File: src/rtl/char_pkg.sv
// Shared types and screen geometry for the per-player character action controller.
// Attack and hit-stun phase lengths are clamped to a minimum of one frame by phase_last().
package char_pkg;

  typedef enum logic [2:0] {
    ST_IDLE     = 3'd0,
    ST_WALK_L   = 3'd1,
    ST_WALK_R   = 3'd2,
    ST_HITSTUN  = 3'd3,
    ST_STARTUP  = 3'd4,
    ST_ACTIVE   = 3'd5,
    ST_RECOVERY = 3'd6
  } state_e;

  localparam int SCREEN_W = 640;
  localparam int SCREEN_H = 480;
  localparam int SPRITE_W = 64;
  localparam int SPRITE_H = 240;

  // Last 0-based frame index of a timed phase; a zero length behaves as one frame.
  function automatic logic [3:0] phase_last(input logic [3:0] len);
    return (len == 4'd0) ? 4'd0 : (len - 4'd1);
  endfunction

endpackage

File: src/rtl/character_action_controller_if.sv
// Player input / renderer output bundle for character_action_controller.
// master drives the per-frame inputs, slave is the controller itself.
interface character_action_controller_if;
  logic       frame_tick;
  logic       btn_left;
  logic       btn_right;
  logic       btn_attack;
  logic       hit_in;
  logic [9:0] x_pos;
  logic [9:0] y_pos;
  logic [2:0] state;
  logic       attacking;
  logic [3:0] phase_frame;

  modport master (
    output frame_tick, btn_left, btn_right, btn_attack, hit_in,
    input  x_pos, y_pos, state, attacking, phase_frame
  );

  modport slave (
    input  frame_tick, btn_left, btn_right, btn_attack, hit_in,
    output x_pos, y_pos, state, attacking, phase_frame
  );
endinterface

File: src/rtl/action_input_latch.sv
// Rising-edge capture of btn_attack and hit_in into latches that every frame tick clears.
// The pending outputs include an edge arriving on the tick clock itself so it is not lost.
module action_input_latch (
  input  logic clk,
  input  logic rst_n,
  input  logic frame_tick,
  input  logic btn_attack,
  input  logic hit_in,
  output logic attack_pend,
  output logic hit_pend
);

  logic atk_prev_r;
  logic hit_prev_r;
  logic atk_latch_r;
  logic hit_latch_r;
  logic atk_edge_s;
  logic hit_edge_s;

  assign atk_edge_s  = btn_attack & ~atk_prev_r;
  assign hit_edge_s  = hit_in & ~hit_prev_r;
  assign attack_pend = atk_latch_r | atk_edge_s;
  assign hit_pend    = hit_latch_r | hit_edge_s;

  // Edge history and set-on-edge / clear-on-tick latches.
  always_ff @(posedge clk or negedge rst_n) begin
    if (!rst_n) begin
      atk_prev_r  <= 1'b0;
      hit_prev_r  <= 1'b0;
      atk_latch_r <= 1'b0;
      hit_latch_r <= 1'b0;
    end else begin
      atk_prev_r <= btn_attack;
      hit_prev_r <= hit_in;
      if (frame_tick) begin
        atk_latch_r <= 1'b0;
        hit_latch_r <= 1'b0;
      end else begin
        atk_latch_r <= attack_pend;
        hit_latch_r <= hit_pend;
      end
    end
  end

endmodule

File: src/rtl/character_action_controller.sv
// Per-player action sequencer: per-frame walk with edge clamping and timed attack phases.
// Optional feature macro: HITSTUN_EN (latched hit_in forces a timed HITSTUN phase).
module character_action_controller
  import char_pkg::*;
#(
  parameter logic [9:0] X_INIT      = 10'd100,
  parameter logic [9:0] Y_FIXED     = 10'((SCREEN_H - SPRITE_H) / 2),
  parameter logic [9:0] X_MIN       = 10'd0,
  parameter logic [9:0] X_MAX       = 10'(SCREEN_W - SPRITE_W),
  parameter logic [9:0] MOVE_STEP   = 10'd3,
  parameter logic [3:0] STARTUP_FR  = 4'd5,
  parameter logic [3:0] ACTIVE_FR   = 4'd2,
  parameter logic [3:0] RECOVERY_FR = 4'd8,
  parameter logic [3:0] HITSTUN_FR  = 4'd12
) (
  input logic                          clk,
  input logic                          rst_n,
  character_action_controller_if.slave bus
);

  state_e     state_r;
  state_e     state_nx_s;
  logic [9:0] x_r;
  logic [9:0] x_nx_s;
  logic [3:0] phase_r;
  logic [3:0] phase_nx_s;
  logic       attacking_r;
  logic       attacking_nx_s;
  logic       attack_pend_s;
  logic       hit_pend_s;
  logic       hit_s;
  logic [10:0] x_sum_s;
  logic [9:0]  x_left_s;
  logic [9:0]  x_right_s;

  action_input_latch u_latch (
    .clk         (clk),
    .rst_n       (rst_n),
    .frame_tick  (bus.frame_tick),
    .btn_attack  (bus.btn_attack),
    .hit_in      (bus.hit_in),
    .attack_pend (attack_pend_s),
    .hit_pend    (hit_pend_s)
  );

`ifdef HITSTUN_EN
  assign hit_s = hit_pend_s;
`else
  logic unused_hit_s;
  assign unused_hit_s = hit_pend_s;
  assign hit_s        = 1'b0;
`endif

  // Saturating walk targets, evaluated in 11 bits so neither direction can wrap.
  always_comb begin
    x_sum_s = {1'b0, x_r} + {1'b0, MOVE_STEP};
    if ({1'b0, x_r} < ({1'b0, X_MIN} + {1'b0, MOVE_STEP})) begin
      x_left_s = X_MIN;
    end else begin
      x_left_s = x_r - MOVE_STEP;
    end
    if (x_sum_s > {1'b0, X_MAX}) begin
      x_right_s = X_MAX;
    end else begin
      x_right_s = x_sum_s[9:0];
    end
  end

  // Next-state, position and phase counter; everything holds between frame ticks.
  always_comb begin
    state_nx_s = state_r;
    x_nx_s     = x_r;
    phase_nx_s = phase_r;
    if (!bus.frame_tick) begin
      state_nx_s = state_r;
    end else if (hit_s && (state_r != ST_HITSTUN)) begin
      state_nx_s = ST_HITSTUN;
      phase_nx_s = 4'd0;
    end else begin
      case (state_r)
        ST_IDLE, ST_WALK_L, ST_WALK_R: begin
          phase_nx_s = 4'd0;
          if (attack_pend_s) begin
            state_nx_s = ST_STARTUP;
          end else if (bus.btn_left && !bus.btn_right) begin
            state_nx_s = ST_WALK_L;
            x_nx_s     = x_left_s;
          end else if (bus.btn_right && !bus.btn_left) begin
            state_nx_s = ST_WALK_R;
            x_nx_s     = x_right_s;
          end else begin
            state_nx_s = ST_IDLE;
          end
        end
        ST_STARTUP: begin
          if (phase_r >= phase_last(STARTUP_FR)) begin
            state_nx_s = ST_ACTIVE;
            phase_nx_s = 4'd0;
          end else begin
            phase_nx_s = phase_r + 4'd1;
          end
        end
        ST_ACTIVE: begin
          if (phase_r >= phase_last(ACTIVE_FR)) begin
            state_nx_s = ST_RECOVERY;
            phase_nx_s = 4'd0;
          end else begin
            phase_nx_s = phase_r + 4'd1;
          end
        end
        ST_RECOVERY, ST_HITSTUN: begin
          if (phase_r >= phase_last((state_r == ST_HITSTUN) ? HITSTUN_FR : RECOVERY_FR)) begin
            state_nx_s = ST_IDLE;
            phase_nx_s = 4'd0;
          end else begin
            phase_nx_s = phase_r + 4'd1;
          end
        end
        default: begin
          state_nx_s = ST_IDLE;
          phase_nx_s = 4'd0;
        end
      endcase
    end
    attacking_nx_s = (state_nx_s == ST_STARTUP) || (state_nx_s == ST_ACTIVE) ||
                     (state_nx_s == ST_RECOVERY);
  end

  // Registered FSM state and renderer-facing outputs.
  always_ff @(posedge clk or negedge rst_n) begin
    if (!rst_n) begin
      state_r     <= ST_IDLE;
      x_r         <= X_INIT;
      phase_r     <= 4'd0;
      attacking_r <= 1'b0;
    end else begin
      state_r     <= state_nx_s;
      x_r         <= x_nx_s;
      phase_r     <= phase_nx_s;
      attacking_r <= attacking_nx_s;
    end
  end

  assign bus.x_pos       = x_r;
  assign bus.y_pos       = Y_FIXED;
  assign bus.state       = state_r;
  assign bus.attacking   = attacking_r;
  assign bus.phase_frame = phase_r;

endmodule

File: src/flat_wrapper.sv
// flat-port wrapper written by rule: the top's interface ports become plain ports
module character_action_controller_flat import char_pkg::*;
#(
  parameter logic [9:0] X_INIT      = 10'd100,
  parameter logic [9:0] Y_FIXED     = 10'((SCREEN_H - SPRITE_H) / 2),
  parameter logic [9:0] X_MIN       = 10'd0,
  parameter logic [9:0] X_MAX       = 10'(SCREEN_W - SPRITE_W),
  parameter logic [9:0] MOVE_STEP   = 10'd3,
  parameter logic [3:0] STARTUP_FR  = 4'd5,
  parameter logic [3:0] ACTIVE_FR   = 4'd2,
  parameter logic [3:0] RECOVERY_FR = 4'd8,
  parameter logic [3:0] HITSTUN_FR  = 4'd12
)
  (clk, rst_n, bus_frame_tick, bus_btn_left, bus_btn_right, bus_btn_attack, bus_hit_in, bus_x_pos, bus_y_pos, bus_state, bus_attacking, bus_phase_frame);
  character_action_controller_if bus_i ();
  input logic clk;
  input logic rst_n;
  input wire logic [$bits(bus_i.frame_tick)-1:0] bus_frame_tick;
  input wire logic [$bits(bus_i.btn_left)-1:0] bus_btn_left;
  input wire logic [$bits(bus_i.btn_right)-1:0] bus_btn_right;
  input wire logic [$bits(bus_i.btn_attack)-1:0] bus_btn_attack;
  input wire logic [$bits(bus_i.hit_in)-1:0] bus_hit_in;
  output wire logic [$bits(bus_i.x_pos)-1:0] bus_x_pos;
  output wire logic [$bits(bus_i.y_pos)-1:0] bus_y_pos;
  output wire logic [$bits(bus_i.state)-1:0] bus_state;
  output wire logic [$bits(bus_i.attacking)-1:0] bus_attacking;
  output wire logic [$bits(bus_i.phase_frame)-1:0] bus_phase_frame;
  assign bus_i.frame_tick = bus_frame_tick;
  assign bus_i.btn_left = bus_btn_left;
  assign bus_i.btn_right = bus_btn_right;
  assign bus_i.btn_attack = bus_btn_attack;
  assign bus_i.hit_in = bus_hit_in;
  assign bus_x_pos = bus_i.x_pos;
  assign bus_y_pos = bus_i.y_pos;
  assign bus_state = bus_i.state;
  assign bus_attacking = bus_i.attacking;
  assign bus_phase_frame = bus_i.phase_frame;
  character_action_controller #(.X_INIT(X_INIT), .Y_FIXED(Y_FIXED), .X_MIN(X_MIN), .X_MAX(X_MAX), .MOVE_STEP(MOVE_STEP), .STARTUP_FR(STARTUP_FR), .ACTIVE_FR(ACTIVE_FR), .RECOVERY_FR(RECOVERY_FR), .HITSTUN_FR(HITSTUN_FR)) u_core (.clk(clk), .rst_n(rst_n), .bus(bus_i));
endmodule
File: config.mk
export PLATFORM = asap7
export DESIGN_NAME = character_action_controller_flat
export DESIGN_NICKNAME = d
export VERILOG_FILES = /design/src/rtl/char_pkg.sv /design/src/rtl/character_action_controller_if.sv /design/src/rtl/action_input_latch.sv /design/src/rtl/character_action_controller.sv /design/src/flat_wrapper.sv
export SDC_FILE = /design/constraint.sdc
export NUM_CORES = 1
export LEC_CHECK = 0
export BUFFER_PORTS_ARGS = -buffer_cell BUFx3_ASAP7_75t_R
export CAP_MARGIN = 30
export CORE_MARGIN = 2.5
export CORE_UTILIZATION = 50
export CORNER = WC
export DETAILED_ROUTE_END_ITERATION = 6
export PLACE_DENSITY = 0.74
export SYNTH_ARGS = -nofsm -noshare
export SYNTH_HDL_FRONTEND = slang
export SYNTH_SLANG_ARGS = --single-unit
File: constraint.sdc
# times in ps, capacitances in fF
create_clock -name clk -period 543 [get_ports clk]
set_clock_uncertainty 5 [all_clocks]
set_input_delay 0 -clock clk [delete_from_list [all_inputs] [get_ports clk]]
set_output_delay 0 -clock clk [all_outputs]
set_load 1 [all_outputs]
==> metrics.csv, run 1 <==
stage,metric,value,unit
sta,worst_slew_pin_slew,204,ps
drt,wl_per_cell,1.82,µm
drt,drc,0,
power_and_ir_drop,p_per_area,6010,nW/µm²
drt,via_per_inst,6.73,
sta,holdWs,18.2,ps
synth,synth_cell_type_count,35,
critical_path,path_max_fanout,11,
power_and_ir_drop,power,176,µW
placed_design,io_buffers,23,
floorplan,num_io_pins,35,
synth,synth.avg_cell_area,0.124,µm²
clock_tree,hold_buffers,15,
sta,tns,0,ps
sta,grt_setup_unrepaired,no,
clock_tree,ctsResizeCount,0,
sta,relSlewSlack,36.2,%
layout,final_net_count,257,
clock_tree,cts_sinks,20,
critical_path,worstPathArrival,489,ps
placed_design,dp_slack,104,ps
power_and_ir_drop,p_sw,74.7,µW
global_route,grt_max_degree,21,
critical_path,cp_data_required_time,591,ps
synth,yosysSeqAreaShare,30.4,%
global_route,grt_pass1_wl,900,µm
floorplan,die_y,12.1,µm
placed_design,placed_cell_area,27.8,µm²
synth,yosysMostFrequentCell,INVx1,
floorplan,start_util,52.6,%
clock_tree,htree_levels,1,
power_and_ir_drop,switching_share,42.5,%
synth,netlist_area,24.9,µm²
synth,synth_top_area_share,30.4,%
synth,async_reset_ff_share,100,%
power_and_ir_drop,p_clk_share,9.4,%
sta,period_share,81.3,%
critical_path,startpoint_type,flip-flop,
layout,drive_above_1_share,32.5,%
clock_tree,cts_setup_buffers,0,
sta,period_needed,442,ps
synth,synthCells,201,
layout,fin_area,29.2,µm²
global_route,grt-ovfl-total,0,
clock_tree,clk_latency,71,ps
clock_tree,clk_pin_slew_worst_paths,58,ps
drt,ant_nets,0,
drt,drt-total-wl,544,µm
floorplan,dieArea,145,µm²
drt,vias,2011,
worst_hold_path,hp-class,primary input to flip-flop,
layout,fin_cells,299,
synth,synth_seq_cells,20,
power_and_ir_drop,p_int,101,µW
sta,finalSetupViolCount,0,
power_and_ir_drop,combPwrFrac,58.1,%
drt,drt-pass1-iter-count,3,
power_and_ir_drop,max-vdd-ir-drop,1.53,mV
sta,setup_ws,101,ps
synth,yosys.area.top_type,DFFASRHQNx1,
run_status,status,"finished, final reports clean",
clock_tree,root_buffer,BUFx2,
floorplan,rows,25,
critical_path,worstSetupPathType,flip-flop to flip-flop,
power_and_ir_drop,pwr-share-seq,32.5,%
floorplan,coreArea,47.4,µm²
layout,antenna_cells,0,
floorplan,dieWidth,12.1,µm
synth,netlist_top_cells_area,"DFFASRHQNx1, BUFx2, AO21x1",
sta,finalHoldViolCount,0,
placed_design,place_congestion,0.541,
layout,area_growth,17.3,%
global_route,first_global_vias,1860,
synth,synthTopCellsByCount,"INVx1, DFFASRHQNx1, BUFx2",
sta,drv_slew,0,
critical_path,endpoint_kind,flip-flop,
synth,ys_warn_count,1,
drt,drtIter0Drc,71,
synth,synthFlopType,DFFASRHQNx1,
power_and_ir_drop,p_leak,301,nW
placed_design,dp.final_hpwl,415,µm
layout,postLayoutCoreUtil,61.7,%
clock_tree,cts_buffer_depth,2,
placed_design,dp_cells,280,
global_route,grt.total_usage,4.57,%
clock_tree,cts_buffers,3,
clock_tree,cts_tree,done,
job,max-cap-violations,0,
sta,max_freq,2260,MHz
cells in the final DEF (no fill, tap or decap), types with 2 or more instances in the layout:
master / n
AO221x1: 3
DFFASRHQNx1: 20
BUFx2: 21
OA211x2: 6
NOR2x1: 5
AND2x2: 11
TIEHIx1: 24
AND5x1: 3
AO21x1: 15
INVx1: 26
NAND3x1: 3
AOI211x1: 3
BUFx3: 23
OA21x2: 10
AOI21x1: 8
XNOR2x2: 3
OAI21x1: 5
AND3x1: 11
NAND2x1: 6
AO32x1: 5
AND4x1: 10
TIELOx1: 6
AO22x1: 2
OR4x1: 6
OR3x1: 5
metal layers:
metal | global-route usage [%] | vias to the layer above | routed length [µm]
M1 | - | 773 | -
M2 | 10.3 | 1083 | 198
M3 | 8.45 | 129 | 253
M4 | 1.89 | 26 | 66
M5 | 1.60 | 0 | 26
M6 | 0 | 0 | 0
M7 | 0 | - | 0
state kept, by name, summed over array words and instances, names as in the netlist:
signal and flops:
u_core.bus.phase_frame 4, u_core.bus.state 3, u_core.bus.x_pos 10, u_core.u_latch.atk_latch_r 1, u_core.bus.attacking 1, u_core.u_latch.atk_prev_r 1
final timing paths:
path                                                       start                                     to  slack, ps  depth (start not counted)
setup / recovery                 u_core.bus.x_pos[2]$_DFFE_PN1P_        u_core.bus.x_pos[2]$_DFFE_PN1P_        101                          5
hold / removal                                      bus_btn_left        u_core.bus.x_pos[6]$_DFFE_PN1P_         18                          4
setup reg to reg                 u_core.bus.x_pos[2]$_DFFE_PN1P_        u_core.bus.x_pos[2]$_DFFE_PN1P_        101                          5
hold reg to reg            u_core.bus.phase_frame[0]$_DFFE_PN0P_  u_core.bus.phase_frame[0]$_DFFE_PN0P_        108                          1
max in group asynchronous                                  rst_n        u_core.bus.x_pos[2]$_DFFE_PN1P_        430                          5
min in group asynchronous                                  rst_n  u_core.bus.phase_frame[3]$_DFFE_PN0P_         21                          5
power groups by stage:
stage | Combinational, mW | Clock, mW | Sequential (mW)
after floorplan | 0.0899 | 0 | 0.0489
after global routing | 0.109 | 0.0182 | 0.0585
final | 0.102 | 0.0165 | 0.0570
after global placement | 0.0987 | 0 | 0.0578
after CTS | 0.103 | 0.0170 | 0.0570
after detailed placement | 0.0991 | 0 | 0.0580
worst max-delay path, stage by stage (launching register included):
cell         delay [ps]
DFFASRHQNx1         152
OR5x1                71
AO31x2               50
AND3x1               58
AO221x1              45
AO221x1              41
area by class of cell:
class,instances,area [µm²]
Tap cell,50,1.46
Multi-Input combinational cell,128,14.1
Tie cell,30,1.31
Clock inverter,1,0.0729
Inverter,26,1.14
Clock buffer,3,0.219
Timing Repair Buffer,41,3.32
Sequential cell,20,7.58
Fill cell,290,18.2
kinds of logic (layout without fill, tap and decap cells):
logic type                Yosys count  after routing  share of synthesized area, %
AOI/OAI and AO/OA                  61             61                          28.8
other                               2             30                         0.351
buffers and inverters              51             71                          12.6
xor gates and xnor gates            4              4                          2.57
and+or+nand+nor                    63             63                          25.2
DFF                                20             20                          30.4
Note: power is estimated with default switching activity, not from simulation.
==> run 2: changes to the inputs <==
Clock period 543 ps to 460 ps, I/O delays scaled along.
==> run 2 against run 1 <==
Effect of this change:
- via count is essentially flat
- sequential share of layout area decreased by 0.38 points
- cell count is 2.0% higher
- clock power up 19%
- global-route usage down 0.089 points
- worst setup slack worse by 65 ps
- maximum frequency rose by 4.3%
- sequential cell count unchanged
- non-clock buffer count up 6
- count of clock-buffer cells in the layout did not move
- die area stayed put
- critical path depth unchanged
- largest cell class unchanged
- largest power group unchanged
==> metrics.csv, run 2 (synthesis results as in run 1) <==
stage,metric,value,unit
critical_path,reg2reg_to,u_core.bus.x_pos[8]$_DFFE_PN0P_,
sta,holdWs,8.00,ps
critical_path,endpoint_kind,flip-flop,
sta,drv_slew,0,
job,max-cap-violations,0,
clock_tree,ctsResizeCount,0,
run_status,status,"finished, final reports clean",
global_route,grt.total_usage,4.48,%
sta,period_share,92.0,%
clock_tree,cts_buffers,3,
sta,period_needed,423,ps
drt,via_per_inst,6.59,
layout,area_growth,19.0,%
layout,n_fill_cell,299,
drt,wl_m2,203,µm
critical_path,r2r_slack,37,ps
critical_path,reg2reg_from,u_core.bus.x_pos[3]$_DFFE_PN0P_,
sta,max_freq,2360,MHz
critical_path,crit_path_start,u_core.bus.x_pos[3]$_DFFE_PN0P_,
placed_design,place_congestion,0.543,
floorplan,die_y,12.1,µm
floorplan,start_util,52.6,%
drt,drtIter0Drc,47,
sta,relSlewSlack,51.5,%
layout,antenna_cells,0,
clock_tree,root_buffer,BUFx2,
global_route,grt_max_degree,21,
critical_path,setup.worst_path.end,u_core.bus.x_pos[8]$_DFFE_PN0P_,
layout,final_cell_mix,"BUFx2, INVx1, TIEHIx1",
critical_path,startpoint_type,flip-flop,
critical_path,path_max_fanout,7,
layout,largest_reg_flops,10,
sta,tns,0,ps
critical_path,worstSetupPathType,flip-flop to flip-flop,
drt,wl_m3,256,µm
critical_path,worstRegToRegCells,5,
sta,finalHoldViolCount,0,
drt,drt-pass1-iter-count,3,
floorplan,rows,25,
critical_path,cp_data_required_time,500,ps
power_and_ir_drop,p_leak,310,nW
clock_tree,clk_latency,72,ps
floorplan,dieArea,145,µm²
layout,multi_input_area,14.1,µm²
worst_hold_path,hold_path.startpoint,bus_btn_left,
clock_tree,clk_pin_slew_worst_paths,61,ps
floorplan,dieWidth,12.1,µm
clock_tree,cts_tree,done,
global_route,first_global_vias,1806,
clock_tree,cts_sinks,20,
clock_tree,cts_buffer_depth,2,
critical_path,worstPathArrival,464,ps
global_route,grt_pass1_wl,872,µm
placed_design,io_buffers,23,
drt,drc,0,
drt,drt-total-wl,547,µm
worst_hold_path,hp-class,primary input to flip-flop,
sta,grt_setup_unrepaired,no,
layout,regArea,7.58,µm²
clock_tree,htree_levels,1,
floorplan,num_io_pins,35,
drt,ant_nets,0,
sta,worst_slew_pin_slew,155,ps
power_and_ir_drop,p_per_area,7010,nW/µm²
drt,wl_per_cell,1.79,µm
layout,final_net_count,263,
sta,finalSetupViolCount,0,
power_and_ir_drop,max-vdd-ir-drop,1.48,mV
layout,layout_commonest_cell,BUFx2,
layout,drive_above_1_share,34.1,%
drt,m4WireLength,65,µm
placed_design,dp.final_hpwl,426,µm
drt,vias,2009,
floorplan,coreArea,47.4,µm²
global_route,grt-ovfl-total,0,
-- run 2: final cells by class --
type / count / area share [%]
timing repair buffer: 47 / 12.7
clock inverter: 1 / 0.246
clock buffer: 3 / 0.737
inverter: 26 / 3.83
tie: 30 / 4.42
tap: 50 / 4.92
sequential: 20 / 25.6
multi-input combinational: 128 / 47.6
-- run 2: what timing repair did --
| item | CTS | global route |
|---|---|---|
| endpoints found under the hold margin | 29 | 0 |
| hold buffers | 13 | 0 |
| setup buffers | 0 | 0 |
-- run 2: worst min path at each step --
stage / to / slack (ps) / cells after the start
global placement: u_core.u_latch.atk_prev_r$_DFF_PN0_ / 2 / 1
finish: u_core.bus.state[1]$_DFF_PN0_ / 8 / 5
floorplan: u_core.bus.x_pos[2]$_DFFE_PN1P_ / -48 / 0
detailed placement: u_core.u_latch.atk_prev_r$_DFF_PN0_ / 2 / 1
CTS: u_core.bus.state[1]$_DFF_PN0_ / 7 / 5
global route: u_core.bus.state[1]$_DFF_PN0_ / 9 / 5
-- run 2: stage by stage --
| step | cells | instance area [µm²] | util (%) | power (mW) | setup WS, ps |
|---|---|---|---|---|---|
| global placement | 288 | 28.4 | 60.0 | 0.188 | 51.1 |
| floorplan | 229 | 26.1 | - | 0.164 | 52.1 |
| detailed placement | 288 | 28.4 | 60.0 | 0.188 | 49.6 |
| global route | 305 | 29.7 | 62.6 | 0.218 | 24.0 |
| CTS | 305 | 29.7 | 62.6 | 0.209 | 40.0 |
| finish | 305 | 29.7 | 62.6 | 0.208 | 36.6 |
-- run 2: where the power goes --
part | internal, mW | switching (mW) | total (mW) | leakage (nW)
Sequential | 0.0493 | 0.0140 | 0.0633 | 45.0
Combinational | 0.0639 | 0.0609 | 0.125 | 261
Clock | 0.00607 | 0.0135 | 0.0196 | 3.89
-- run 2: per-layer routing --
metal / global-route usage, % / up-vias / part of all wire, %
M1: - / 785 / -
M2: 10.1 / 1077 / 37
M3: 8.53 / 124 / 47
M4: 1.76 / 23 / 12
M5: 1.27 / 0 / 4.0
M6: 0 / 0 / 0
M7: 0 / - / 0
-- run 2: worst max-delay path, cell delays in order, from the launching register on --
cell and delay [ps]:
DFFASRHQNx1 138, AO211x2 54, OR4x1 77, OR4x1 67, AOI21x1 19, OA21x2 35
==> run 3: changes to the inputs <==
Settings changed: SETUP_SLACK_MARGIN from default to 40.0.
Clock period 460 ps to 470 ps, I/O delays scaled along.
==> run 3 against run 2 <==
Effect of this change:
- core utilization did not move
- register-to-register slack improved by 15 ps
- maximum frequency increased by 1.1%
- global-route usage rose by 0.066 points
- die area unchanged
- first-iteration DRC count increased by 11%
- critical path depth unchanged
- via count is 1.2% higher
- routed wire length down 0.73%
- total power decreased by 1.4%
- sequential power fell by 0.8%
- worst hold slack better by 8.1 ps
- highest routed layer unchanged
==> metrics.csv, run 3 (synthesis results as in run 1) <==
stage,metric,value,unit
sta,grt_setup_unrepaired,no,
clock_tree,clk_pin_slew_worst_paths,58,ps
job,max-cap-violations,0,
clock_tree,cts_sinks,20,
drt,drt-pass1-iter-count,2,
critical_path,reg2reg_from,u_core.bus.x_pos[3]$_DFFE_PN0P_,
drt,drc,0,
sta,holdWs,16.1,ps
layout,n_fill_cell,282,
sta,max_freq,2390,MHz
clock_tree,root_buffer,BUFx2,
drt,m4WireLength,77,µm
critical_path,endpoint_kind,flip-flop,
sta,finalHoldViolCount,0,
power_and_ir_drop,p_leak,309,nW
drt,drtIter0Drc,52,
floorplan,die_y,12.1,µm
critical_path,cp_data_required_time,511,ps
layout,final_cell_mix,"BUFx2, INVx1, TIEHIx1",
sta,drv_slew,0,
clock_tree,cts_buffers,3,
global_route,first_global_vias,1808,
worst_hold_path,min_to,u_core.bus.x_pos[9]$_DFFE_PN0P_,
global_route,grt.total_usage,4.54,%
layout,fin_area,29.7,µm²
drt,wl_m2,194,µm
clock_tree,cts_tree,done,
global_route,grt_max_degree,21,
sta,finalSetupViolCount,0,
drt,vias,2033,
floorplan,coreArea,47.4,µm²
clock_tree,htree_levels,1,
worst_hold_path,whs_path_depth,4,
worst_hold_path,hp-class,primary input to flip-flop,
critical_path,worstSetupPathType,flip-flop to flip-flop,
clock_tree,clk_latency,72,ps
critical_path,path_max_fanout,7,
placed_design,place_congestion,0.547,
sta,period_share,89.1,%
layout,antenna_cells,0,
floorplan,num_io_pins,35,
critical_path,worstRegToRegCells,5,
placed_design,io_buffers,23,
clock_tree,ctsResizeCount,0,
drt,via_per_inst,6.67,
global_route,grt-ovfl-total,0,
drt,drt-total-wl,543,µm
sta,relSlewSlack,54.3,%
global_route,grt_pass1_wl,889,µm
critical_path,r2r_slack,51,ps
layout,drive_above_1_share,34.1,%
floorplan,dieArea,145,µm²
floorplan,dieWidth,12.1,µm
sta,worst_slew_pin_slew,146,ps
placed_design,placed_cell_area,28.3,µm²
placed_design,dp_cells,286,
placed_design,dp_slack,59.4,ps
sta,setup_ws,51.3,ps
power_and_ir_drop,p_per_area,6910,nW/µm²
critical_path,startpoint_type,flip-flop,
drt,ant_nets,0,
placed_design,dp.final_hpwl,425,µm
clock_tree,cts_buffer_depth,2,
layout,layout_commonest_cell,BUFx2,
critical_path,reg2reg_to,u_core.bus.x_pos[8]$_DFFE_PN0P_,
run_status,status,"finished, final reports clean",
critical_path,worstPathArrival,460,ps
sta,period_needed,419,ps
drt,wl_m3,250,µm
floorplan,start_util,52.6,%
layout,final_net_count,263,
sta,tns,0,ps
layout,fin_cells,305,
power_and_ir_drop,max-vdd-ir-drop,1.75,mV
layout,area_growth,19.0,%
worst_hold_path,hold_path.startpoint,bus_btn_left,
drt,wl_per_cell,1.78,µm
floorplan,rows,25,
layout,largest_reg_flops,10,
## run 3: timing repair
action	4_1_cts	5_1_grt
hold endpoints to repair	29	0
hold buffers	14	0
setup endpoints to repair	0	1
setup buffers	0	1
## run 3: worst max path at each step
stage / startpoint / to / slack [ps] / cells past startpoint
floorplan: u_core.bus.x_pos[2]$_DFFE_PN1P_ / u_core.bus.x_pos[8]$_DFFE_PN0P_ / 62 / 6
global placement: u_core.bus.x_pos[1]$_DFFE_PN0P_ / u_core.bus.x_pos[8]$_DFFE_PN0P_ / 62 / 5
detailed placement: u_core.bus.x_pos[1]$_DFFE_PN0P_ / u_core.bus.x_pos[8]$_DFFE_PN0P_ / 59 / 5
CTS: u_core.bus.x_pos[3]$_DFFE_PN0P_ / u_core.bus.x_pos[8]$_DFFE_PN0P_ / 50 / 5
global route: u_core.u_latch.atk_prev_r$_DFF_PN0_ / u_core.bus.x_pos[2]$_DFFE_PN1P_ / 40 / 5
finish: u_core.bus.x_pos[3]$_DFFE_PN0P_ / u_core.bus.x_pos[8]$_DFFE_PN0P_ / 51 / 5
## run 3: metal layers
metal,vias to the layer above,part of all wire [%],global-route usage [%]
M1,785,-,-
M3,127,46,8.35
M7,-,0,0
M2,1098,36,10.4
M5,0,3.7,1.38
M4,23,14,1.92
M6,0,0,0
## run 3: metrics by stage
stage / util, % / power [mW]
global route: 62.6 / 0.216
CTS: 62.4 / 0.206
global placement: 59.7 / 0.183
floorplan: - / 0.160
finish: 62.6 / 0.205
detailed placement: 59.7 / 0.183
## run 3: final cells by class
class | count | area, µm² | share of cell area, %
multi-input cells | 128 | 14.1 | 47.6
well taps | 50 | 1.46 | 4.92
inverters | 26 | 1.14 | 3.83
flip-flops and latches | 20 | 7.58 | 25.6
repair buffers | 47 | 3.76 | 12.7
clock inverters | 1 | 0.0729 | 0.246
tie cells | 30 | 1.31 | 4.42
clock buffers | 3 | 0.219 | 0.737
## run 3: report_power, final
group | switching, mW | internal, mW | leakage [nW]
Combinational | 0.0593 | 0.0636 | 260
Sequential | 0.0145 | 0.0482 | 45.0
Clock | 0.0132 | 0.00593 | 3.89
## run 3: worst max-delay path, cell delays in order (launching register included)
cell         delay, ps
DFFASRHQNx1        134
AO211x2             54
OR4x1               76
OR4x1               68
AOI21x1             19
OA21x2              35
